### config.mk
export PLATFORM = ihp-sg13g2
export DESIGN_NAME = fruit_generator
export DESIGN_NICKNAME = d
export VERILOG_FILES = /design/src/rtl/snake_pkg.sv /design/src/rtl/lfsr16.sv /design/src/rtl/fruit_generator.sv
export SDC_FILE = /design/constraint.sdc
export NUM_CORES = 1
export LEC_CHECK = 0
export BUFFER_PORTS_ARGS = -buffer_cell sg13g2_buf_2
export CELL_PAD_IN_SITES_DETAIL_PLACEMENT = 0
export CELL_PAD_IN_SITES_GLOBAL_PLACEMENT = 1
export CORE_ASPECT_RATIO = 0.75
export CORE_MARGIN = 20
export CORE_UTILIZATION = 39
export DETAILED_ROUTE_END_ITERATION = 10
export PLACE_DENSITY = 0.81
export SYNTH_ARGS = -nofsm -noshare
export SYNTH_HDL_FRONTEND = slang
export SYNTH_SLANG_ARGS = --single-unit
export TNS_END_PERCENT = 5
### constraint.sdc
create_clock -name clock_25 -period 1.2 [get_ports clock_25]
set_input_delay 0.12 -clock clock_25 [delete_from_list [all_inputs] [get_ports clock_25]]
set_output_delay 0.12 -clock clock_25 [all_outputs]
set_load 0.01 [all_outputs]
### src/rtl/snake_pkg.sv
// Shared playfield geometry, bus widths and fruit generator state encoding
// for the snake game blocks.
package snake_pkg;

  localparam int unsigned COORD_W          = 7;
  localparam int unsigned SNAKE_LENGTH_BIT = 6;
  localparam int unsigned GRID_W           = 80;
  localparam int unsigned GRID_H           = 60;
  localparam int unsigned PLAY_Y_MIN       = 4;

  typedef logic [COORD_W-1:0] coord_t;

  typedef enum logic [1:0] {
    GEN_IDLE,
    GEN_SAMPLE,
    GEN_SCAN,
    GEN_COMMIT
  } gen_state_e;

endpackage

### src/rtl/lfsr16.sv
// Free-running 16-bit Fibonacci LFSR (taps 16,14,13,11) used as the fruit
// candidate source; reseeded only by the full reset.
module lfsr16 #(
  parameter logic [15:0] SEED = 16'hACE1
) (
  input  logic        clock_25,
  input  logic        reset,
  output logic [15:0] state_o
);

  logic [15:0] lfsr_q;
  logic [15:0] lfsr_d;

  always_comb begin
    lfsr_d = {lfsr_q[14:0], lfsr_q[15] ^ lfsr_q[13] ^ lfsr_q[12] ^ lfsr_q[10]};
  end

  always_ff @(posedge clock_25) begin
    if (reset) begin
      lfsr_q <= SEED;
    end else begin
      lfsr_q <= lfsr_d;
    end
  end

  assign state_o = lfsr_q;

endmodule

### src/rtl/fruit_generator.sv
// Picks a new fruit cell after each fruit_eaten pulse: samples LFSR candidates
// and rejects those off-field, on the head, or on any body segment.
module fruit_generator #(
  parameter int unsigned SNAKE_LENGTH_BIT = snake_pkg::SNAKE_LENGTH_BIT,
  parameter int unsigned GRID_W           = snake_pkg::GRID_W,
  parameter int unsigned GRID_H           = snake_pkg::GRID_H,
  parameter int unsigned PLAY_Y_MIN       = snake_pkg::PLAY_Y_MIN,
  parameter int unsigned INIT_FRUIT_X     = 40,
  parameter int unsigned INIT_FRUIT_Y     = 30,
  parameter logic [15:0] LFSR_SEED        = 16'hACE1
) (
  input  logic                              clock_25,
  input  logic                              reset,
  input  logic                              sync_reset,
  input  logic                              fruit_eaten,
  input  logic [snake_pkg::COORD_W-1:0]     snake_head_x,
  input  logic [snake_pkg::COORD_W-1:0]     snake_head_y,
  input  logic [SNAKE_LENGTH_BIT-1:0]       snake_length,
  output logic [SNAKE_LENGTH_BIT-1:0]       body_index,
  input  logic [snake_pkg::COORD_W-1:0]     snake_body_x,
  input  logic [snake_pkg::COORD_W-1:0]     snake_body_y,
  output logic [snake_pkg::COORD_W-1:0]     fruit_x,
  output logic [snake_pkg::COORD_W-1:0]     fruit_y,
  output logic                              fruit_valid,
  output logic                              busy,
  output logic [3:0]                        retry_count
);

  import snake_pkg::*;

  localparam coord_t X_LIM   = coord_t'(GRID_W);
  localparam coord_t Y_LIM   = coord_t'(GRID_H);
  localparam coord_t Y_MIN   = coord_t'(PLAY_Y_MIN);
  localparam coord_t X_RESET = coord_t'(INIT_FRUIT_X);
  localparam coord_t Y_RESET = coord_t'(INIT_FRUIT_Y);

  gen_state_e state_q, state_d;

  logic [15:0]                 lfsr;
  coord_t                      samp_x, samp_y;
  logic                        samp_ok;
  logic [SNAKE_LENGTH_BIT-1:0] len_m1;
  logic                        issue;
  logic                        body_hit;
  logic                        scan_last;
  logic                        unused_lfsr_bits;

  coord_t                      cand_x_q, cand_x_d, cand_y_q, cand_y_d;
  coord_t                      fruit_x_q, fruit_x_d, fruit_y_q, fruit_y_d;
  logic [SNAKE_LENGTH_BIT-1:0] body_index_q, body_index_d;
  logic [3:0]                  retry_q, retry_d;
  logic                        cmp_valid_q, cmp_valid_d;
  logic                        issued_last_q, issued_last_d;

  lfsr16 #(
    .SEED     (LFSR_SEED)
  ) u_lfsr (
    .clock_25 (clock_25),
    .reset    (reset),
    .state_o  (lfsr)
  );

  assign samp_x           = lfsr[6:0];
  assign samp_y           = lfsr[14:8];
  assign unused_lfsr_bits = lfsr[15] ^ lfsr[7];

  assign samp_ok = (samp_x < X_LIM) && (samp_y >= Y_MIN) && (samp_y < Y_LIM) &&
                   !((samp_x == snake_head_x) && (samp_y == snake_head_y));

  // Reads are issued until index length-1 has gone out; the compare of each
  // read lands one cycle later, so the last compare is flagged by issued_last_q.
  assign len_m1    = snake_length - SNAKE_LENGTH_BIT'(1);
  assign issue     = (state_q == GEN_SCAN) && !issued_last_q;
  assign body_hit  = cmp_valid_q && (snake_body_x == cand_x_q) && (snake_body_y == cand_y_q);
  assign scan_last = cmp_valid_q && issued_last_q;

  always_ff @(posedge clock_25) begin
    if (reset || sync_reset) begin
      state_q <= GEN_IDLE;
    end else begin
      state_q <= state_d;
    end
  end

  always_comb begin
    state_d = state_q;
    unique case (state_q)
      GEN_IDLE: begin
        if (fruit_eaten) state_d = GEN_SAMPLE;
      end
      GEN_SAMPLE: begin
        if (samp_ok) state_d = (snake_length != '0) ? GEN_SCAN : GEN_COMMIT;
      end
      GEN_SCAN: begin
        if (body_hit) begin
          state_d = GEN_SAMPLE;
        end else if (scan_last) begin
          state_d = GEN_COMMIT;
        end
      end
      GEN_COMMIT: begin
        state_d = GEN_IDLE;
      end
      default: state_d = GEN_IDLE;
    endcase
  end

  always_comb begin
    busy        = (state_q != GEN_IDLE);
    fruit_valid = (state_q == GEN_IDLE);
    fruit_x     = fruit_x_q;
    fruit_y     = fruit_y_q;
    body_index  = body_index_q;
    retry_count = retry_q;
  end

  always_comb begin
    cand_x_d      = cand_x_q;
    cand_y_d      = cand_y_q;
    fruit_x_d     = fruit_x_q;
    fruit_y_d     = fruit_y_q;
    body_index_d  = body_index_q;
    retry_d       = retry_q;
    cmp_valid_d   = issue;
    issued_last_d = (state_q == GEN_SCAN) && (issued_last_q || (body_index_q == len_m1));

    unique case (state_q)
      GEN_IDLE: begin
        if (fruit_eaten) retry_d = '0;
      end
      GEN_SAMPLE: begin
        cand_x_d = samp_x;
        cand_y_d = samp_y;
        if (samp_ok) begin
          body_index_d = '0;
        end else if (retry_q != 4'hF) begin
          retry_d = retry_q + 4'd1;
        end
      end
      GEN_SCAN: begin
        if (body_hit && (retry_q != 4'hF)) retry_d = retry_q + 4'd1;
        if (issue && (body_index_q != len_m1)) body_index_d = body_index_q + SNAKE_LENGTH_BIT'(1);
      end
      GEN_COMMIT: begin
        fruit_x_d = cand_x_q;
        fruit_y_d = cand_y_q;
      end
      default: ;
    endcase
  end

  always_ff @(posedge clock_25) begin
    if (reset || sync_reset) begin
      cand_x_q      <= '0;
      cand_y_q      <= '0;
      fruit_x_q     <= X_RESET;
      fruit_y_q     <= Y_RESET;
      body_index_q  <= '0;
      retry_q       <= '0;
      cmp_valid_q   <= 1'b0;
      issued_last_q <= 1'b0;
    end else begin
      cand_x_q      <= cand_x_d;
      cand_y_q      <= cand_y_d;
      fruit_x_q     <= fruit_x_d;
      fruit_y_q     <= fruit_y_d;
      body_index_q  <= body_index_d;
      retry_q       <= retry_d;
      cmp_valid_q   <= cmp_valid_d;
      issued_last_q <= issued_last_d;
    end
  end

endmodule

==> flow_metrics.env, run 1 <==
export IMPL_worst_pin_slew_ns=0.296
export IMPL_hold_ws_ns=0.0875
export IMPL_drv_fanout=1
export IMPL_routed_wl_mm=11.7
export IMPL_post_place_ws_ns=-0.127
export IMPL_drt_iter0_drc=131
export IMPL_post_drt_wl_per_cell_um=21.9
export IMPL_ys_warnings_count=1
export IMPL_p_leak_nw=403
export IMPL_wl_metal3_mm=5.59
export IMPL_cts_buffers=17
export IMPL_synth_comb_area_leader="simple AND/OR/NAND/NOR gates"
export IMPL_dr_pass1_iters=4
export IMPL_cts_buffer_depth=2
export IMPL_diodes=0
export IMPL_drive_gt1_share_pct=20.8
export IMPL_core_area_mm2=0.0133
export IMPL_pin_count=64
export IMPL_utilization_pct=55.1
export IMPL_path_class="register to register"
export IMPL_required_ns=1.41
export IMPL_finalWorstSetupSlack_ns=-0.0742
export IMPL_holdCritPathClass="input pin to register"
export IMPL_synth_simple_gate_area_share_pct=24.0
export IMPL_vias_per_cell=5.05
export IMPL_nets=567
export IMPL_rsz0062_at_grt="true"
export IMPL_first_global_vias=2943
export IMPL_synth_xor_area_share_pct=9.77
export IMPL_grt_max_degree=17
export IMPL_post_dp_hpwl_mm=9.57
export IMPL_hold_viol_final=0
export IMPL_nWellTaps=0
export IMPL_crit_arrival_ns=1.48
export IMPL_p_per_area_mw_per_mm2=627
export IMPL_netlist_area_mm2=0.00535
export IMPL_min_period_ns=1.27
export IMPL_fmax_mhz=785
export IMPL_htree_levels=4
export IMPL_dieArea_mm2=0.0248
export IMPL_place_gp_congestion=0.511
export IMPL_status="complete, but fails checks"
export IMPL_antenna_found_initial=0
export IMPL_syn_area_per_cell_um2=16.5
export IMPL_ant_nets=0
export IMPL_root_buffer="buf_4"
export IMPL_die_height_um=141
export IMPL_violations="max-fanout violations, negative setup slack"
export IMPL_overflow=0
export IMPL_place_inst=506
export IMPL_clock_latency_ns=0.33
export IMPL_ys_ff_latch=58
export IMPL_num_vias=2690
export IMPL_top_layer_used="Metal5"
export IMPL_grt_pass1_wl_mm=18.3
export IMPL_path_max_fanout=5
export IMPL_cts_clk_slew_worst_paths_ns=0.03
export IMPL_endpoint_kind="register"
export IMPL_setup_viol=11
export IMPL_fin_cells=533
export IMPL_seq_area_frac_synth_pct=53.1
export IMPL_wl_metal2_mm=5.78
export IMPL_synthTopCellsByArea="dfrbpq_1 (53%), nand2_1 (9.0%), xnor2_1 (9.0%), a21oi_1 (5.6%), nand4_1 (2.6%)"
export IMPL_portBuffers=63
export IMPL_initial_core_util_pct=40.3
export IMPL_syn_to_final_growth_pct=36.6
export IMPL_synth_cells=325
export IMPL_synth_compound_area_share_pct=9.19
export IMPL_metal4RoutedLength_um=285
export IMPL_track_usage_pct=6.66
export IMPL_period_share_pct=106
export IMPL_peakVddDrop_mv=50.8
export IMPL_synth_area_mux_share_pct=0.679
export IMPL_yosysUniqueCellTypes=30
export IMPL_critPathLaunchType="register"
export IMPL_fin_skew_ns=0.00388
export IMPL_maxSlewHeadroom_pct=88.2
export IMPL_numClockSinks=58
export IMPL_synth_top_cell_by_area="dfrbpq_1"
export IMPL_slew_viol_final=0
export IMPL_fin_tns_setup_ns=-0.438
export IMPL_cap_violations=0
export IMPL_synth_top_area_share_pct=53.1
export IMPL_fillers=773
export IMPL_die_w_um=175
export IMPL_cts_tree="done"
export IMPL_rows=26
export IMPL_post_route_drc_count=0
[cell usage after synthesis]
master / count
a21o_1: 2
a21oi_1: 33
a22oi_1: 7
and2_1: 3
buf_1: 11
dfrbpq_1: 58
inv_1: 16
mux2_1: 2
nand2_1: 66
nand2_2: 1
nand2b_1: 4
nand3_1: 13
nand3b_1: 1
nand4_1: 13
nor2_1: 14
nor2_2: 3
nor2b_1: 12
nor2b_2: 1
nor3_1: 4
nor3_2: 1
nor4_1: 1
nor4_2: 1
o21ai_1: 10
or2_1: 8
or2_2: 1
or3_2: 1
or4_2: 1
tiehi: 1
xnor2_1: 33
xor2_1: 3
[cell type report]
type                       instances  area, µm²  area share [%]
sequential                        58       2850            39.0
multi-input combinational        239       2370            32.5
timing repair buffer             139       1150            15.7
tie                               58        421            5.76
clock buffer                      17        392            5.37
inverter                          16       87.1            1.19
clock inverter                     6       32.7           0.447
[layout by cell type, fill, tap and decap left out]
cell type / count
nand2_1: 66
buf_1: 66
or3_2: 1
nand4_1: 13
nand2_2: 1
mux2_1: 2
xnor2_1: 33
dfrbpq_2: 5
nor3_2: 2
tiehi: 58
or2_2: 1
nor2_2: 4
or4_2: 1
and2_1: 3
dlygate4sd3_1: 1
xor2_1: 3
nor2_1: 13
buf_4: 1
a21oi_2: 2
or2_1: 8
dfrbpq_1: 53
nand3b_1: 1
inv_1: 22
nor3_1: 3
nor4_2: 2
nand2b_1: 4
a22oi_1: 7
o21ai_1: 10
nor2b_2: 3
buf_2: 72
buf_8: 16
nor2b_1: 10
a21o_1: 2
nand3_1: 13
a21oi_1: 31
[flip-flops by register name, summed over array words and instances, names as in the netlist]
register        flops
fruit_x             7
body_index          6
u_lfsr.state_o     16
cand_y_q            7
fruit_y             7
cand_x_q            7
retry_count         4
issued_last_q       1
cmp_valid_q         1
state_q             2
[critical path, cell delays in order, from the launching register on]
cell and delay (ns):
dfrbpq_1 0.19, xnor2_1 0.09, nand3_1 0.16, nor4_2 0.20, buf_2 0.13, a22oi_1 0.06
nor2_2 0.11, buf_1 0.10, xnor2_1 0.08, nor2_1 0.04
[what timing repair did]
item	in CTS	in global routing
pin swaps	13	22
gates resized for setup	1	14
endpoints found under the hold margin	1	0
hold buffers	1	0
gates cloned	0	0
setup buffers	0	3
setup endpoints to repair	11	12
[routing by layer]
layer | track usage [%] | vias up
Metal1 | - | 1482
Metal2 | 15.7 | 1159
Metal3 | 11.4 | 47
Metal4 | 0.131 | 2
Metal5 | 0 | -
[cells by family (layout without fill, tap and decap cells)]
family | Yosys count | count (layout)
AO/OA/AOI/OAI | 52 | 52
AND/OR/NAND/NOR | 149 | 149
XOR/XNOR | 36 | 36
multiplexers | 2 | 2
flip-flops | 58 | 58
buffers and inverters | 27 | 178
other | 1 | 58
[stage by stage]
| step | power, mW | area (µm²) |
|---|---|---|
| floorplan | 2.84 | 5760 |
| global placement | 2.98 | 6790 |
| detailed placement | 2.99 | 6790 |
| CTS | 4.60 | 7240 |
| global route | 4.73 | 7300 |
| finish | 4.58 | 7300 |
[final timing paths]
| kind | cells past startpoint | slack [ns] | start | to |
|---|---|---|---|---|
| max | 9 | -0.07 | cand_x_q[1]$_SDFFE_PP0P_ | retry_count[0]$_SDFFE_PP0P_ |
| min | 4 | 0.09 | sync_reset | body_index[5]$_SDFFE_PP0P_ |
| max reg2reg | 9 | -0.07 | cand_x_q[1]$_SDFFE_PP0P_ | retry_count[0]$_SDFFE_PP0P_ |
| min reg2reg | 1 | 0.26 | u_lfsr.state_o[7]$_SDFF_PP1_ | u_lfsr.state_o[8]$_SDFF_PP0_ |
[power by group]
| part | total [mW] | switching, mW | internal [mW] |
|---|---|---|---|
| clock | 1.60 | 0.584 | 1.02 |
| combinational | 0.321 | 0.169 | 0.152 |
| sequential | 2.66 | 0.0259 | 2.63 |
| total | 4.58 | 0.778 | 3.80 |
Power figures use the tool's default switching activity.
==> run 2, diff against run 1 <==
--- a/config.mk
+++ b/config.mk
@@ -10,10 +10,11 @@
 export CELL_PAD_IN_SITES_GLOBAL_PLACEMENT = 1
 export CORE_ASPECT_RATIO = 0.75
 export CORE_MARGIN = 20
-export CORE_UTILIZATION = 39
+export CORE_UTILIZATION = 40
 export DETAILED_ROUTE_END_ITERATION = 10
-export PLACE_DENSITY = 0.81
+export PLACE_DENSITY = 0.82
 export SYNTH_ARGS = -nofsm -noshare
 export SYNTH_HDL_FRONTEND = slang
+export SYNTH_HIERARCHICAL = 1
 export SYNTH_SLANG_ARGS = --single-unit
 export TNS_END_PERCENT = 5
==> run 2 against run 1 <==
The flow still finishes with violations (max-fanout violations, negative setup slack). Highest routed layer unchanged. Critical path type unchanged. Global-route usage rose by 0.19 points. Critical path depth is 2 lower. Combinational power hardly changed. Sequential cell count stayed put.
==> flow_metrics.env, run 2 <==
export IMPL_status="complete, but fails checks"
export IMPL_violations="max-fanout violations, negative setup slack"
export IMPL_min_period_ns=1.31
export IMPL_vias_per_cell=5.19
export IMPL_nets=589
export IMPL_holdCritStartpoint="sync_reset"
export IMPL_critPathLaunchType="register"
export IMPL_grt_pass1_wl_mm=19.0
export IMPL_netlist_area_mm2=0.00570
export IMPL_cts_tree="done"
export IMPL_diodes=0
export IMPL_overflow=0
export IMPL_cts_buffer_depth=2
export IMPL_pin_count=64
export IMPL_period_share_pct=109
export IMPL_endpoint_kind="register"
export IMPL_die_w_um=178
export IMPL_clock_latency_ns=0.33
export IMPL_numClockSinks=58
export IMPL_peakVddDrop_mv=11.5
export IMPL_place_gp_congestion=0.501
export IMPL_utilization_pct=56.5
export IMPL_fillers=781
export IMPL_drv_fanout=1
export IMPL_dieArea_mm2=0.0255
export IMPL_slew_viol_final=0
export IMPL_post_place_ws_ns=-0.143
export IMPL_r2r_end="retry_count[0]$_SDFFE_PP0P_"
export IMPL_portBuffers=63
export IMPL_root_buffer="buf_4"
export IMPL_fin_tns_setup_ns=-0.623
export IMPL_path_max_fanout=6
export IMPL_dr_pass1_iters=4
export IMPL_required_ns=1.42
export IMPL_crit_arrival_ns=1.52
export IMPL_power_mw=4.57
export IMPL_drt_iter0_drc=146
export IMPL_initial_core_util_pct=42.3
export IMPL_post_route_drc_count=0
export IMPL_cap_violations=0
export IMPL_cts_clk_slew_worst_paths_ns=0.03
export IMPL_worst_pin_slew_ns=0.273
export IMPL_slowest_stage="nand4_1"
export IMPL_routed_wl_mm=12.4
export IMPL_crit_chain="xor2_1 -> nor4_2 -> nand4_1 -> a22oi_1 -> buf_2 -> nand2b_2 -> mux2_1"
export IMPL_reg2regPathDepth=7
export IMPL_die_height_um=143
export IMPL_core_area_mm2=0.0135
export IMPL_fmax_mhz=766
export IMPL_drive_gt1_share_pct=19.8
export IMPL_track_usage_pct=6.85
export IMPL_hold_depth=3
export IMPL_holdCritPathClass="input pin to register"
export IMPL_p_leak_nw=401
export IMPL_rows=26
export IMPL_reg2reg_slack_ns=-0.11
export IMPL_p_per_area_mw_per_mm2=599
export IMPL_ys_warnings_count=4
export IMPL_maxSlewHeadroom_pct=89.1
export IMPL_first_global_vias=3071
export IMPL_cts_buffers=17
export IMPL_fin_skew_ns=0.00411
export IMPL_hold_viol_final=0
export IMPL_post_dp_hpwl_mm=10.0
export IMPL_setup_viol=10
export IMPL_ant_nets=0
export IMPL_finalWorstSetupSlack_ns=-0.106
export IMPL_hold_ws_ns=0.0794
export IMPL_grt_max_degree=17
export IMPL_antenna_found_initial=0
export IMPL_hold_path_end="body_index[1]$_SDFFE_PP0P_"
export IMPL_critPathMaxStageDelay_ns=0.24
export IMPL_syn_area_per_cell_um2=15.9
export IMPL_rsz0062_at_grt="true"
export IMPL_final_common_cell="buf_2"
export IMPL_layout_common_cells="buf_2 (71), nand2_1 (70), buf_1 (67)"
export IMPL_path_class="register to register"
export IMPL_syn_to_final_growth_pct=33.7
export IMPL_post_drt_wl_per_cell_um=22.4
export IMPL_largest_reg_flops=16
export IMPL_htree_levels=4
export IMPL_r2r_start="cand_x_q[6]$_SDFFE_PP0P_"
export IMPL_num_vias=2878
export IMPL_synth_cells=358
export IMPL_nWellTaps=0
## run 2: cell count changes in the layout (fill, tap and decap cells not counted), sizes merged, moves of 4 or more
cell and delta:
a221oi +4, nor4 +10, nor3 +4, xnor2 -27, xor2 +26, buf +5
nand4 -6
## run 2: critical path: cells and delay by family (launching register included)
family | cells | cell delay [ns]
mux | 1 | 0.13
flops | 1 | 0.19
buf+inv | 1 | 0.13
xor+xnor | 1 | 0.12
compound gates | 1 | 0.12
simple gates | 3 | 0.50
## run 2: worst max-delay path by stage
stage / end / start / cells past startpoint
global placement: retry_count[0]$_SDFFE_PP0P_ / snake_body_x[2] / 8
global route: retry_count[0]$_SDFFE_PP0P_ / cand_y_q[4]$_SDFFE_PP0P_ / 7
CTS: retry_count[0]$_SDFFE_PP0P_ / u_lfsr/state_o[13]$_SDFF_PP1_ / 8
finish: retry_count[0]$_SDFFE_PP0P_ / cand_x_q[6]$_SDFFE_PP0P_ / 7
detailed placement: retry_count[0]$_SDFFE_PP0P_ / cand_x_q[2]$_SDFFE_PP0P_ / 7
floorplan: retry_count[0]$_SDFFE_PP0P_ / u_lfsr/state_o[12]$_SDFF_PP0_ / 7
## run 2: power breakdown
part | internal (mW) | total, mW | switching (mW)
Clock | 1.02 | 1.60 | 0.585
Sequential | 2.62 | 2.64 | 0.0202
Combinational | 0.150 | 0.321 | 0.171
Total | 3.79 | 4.57 | 0.776
## run 2: per-layer routing
metal	GRT usage [%]	share of wire [%]	routed length [µm]	up-vias
Metal3	11.9	49	6040	51
Metal1	-	-	-	1578
Metal2	15.9	49	6090	1247
Metal5	0	0.080	10	-
Metal4	0.0917	2.3	292	2
## run 2: timing repair
action	CTS	global route
pin swaps	10	7
setup buffers	3	0
hold buffers	1	0
endpoints found under the setup margin	11	12
gates resized for setup	6	4
endpoints found under the hold margin	1	0
## run 2: area by class of cell
cell class                 count  area, µm²  area share, %
multi-input combinational    259       2610           34.2
tie                           58        421           5.52
inverter                      13       70.8          0.928
clock inverter                 6       32.7          0.428
clock buffer                  17        392           5.14
timing repair buffer         144       1250           16.3
sequential                    58       2850           37.4
## run 2: per-stage QoR
stage | std cells | area (µm²)
global route | 555 | 7620
global placement | 528 | 7120
floorplan | 414 | 6120
detailed placement | 528 | 7120
CTS | 555 | 7610
finish | 555 | 7620
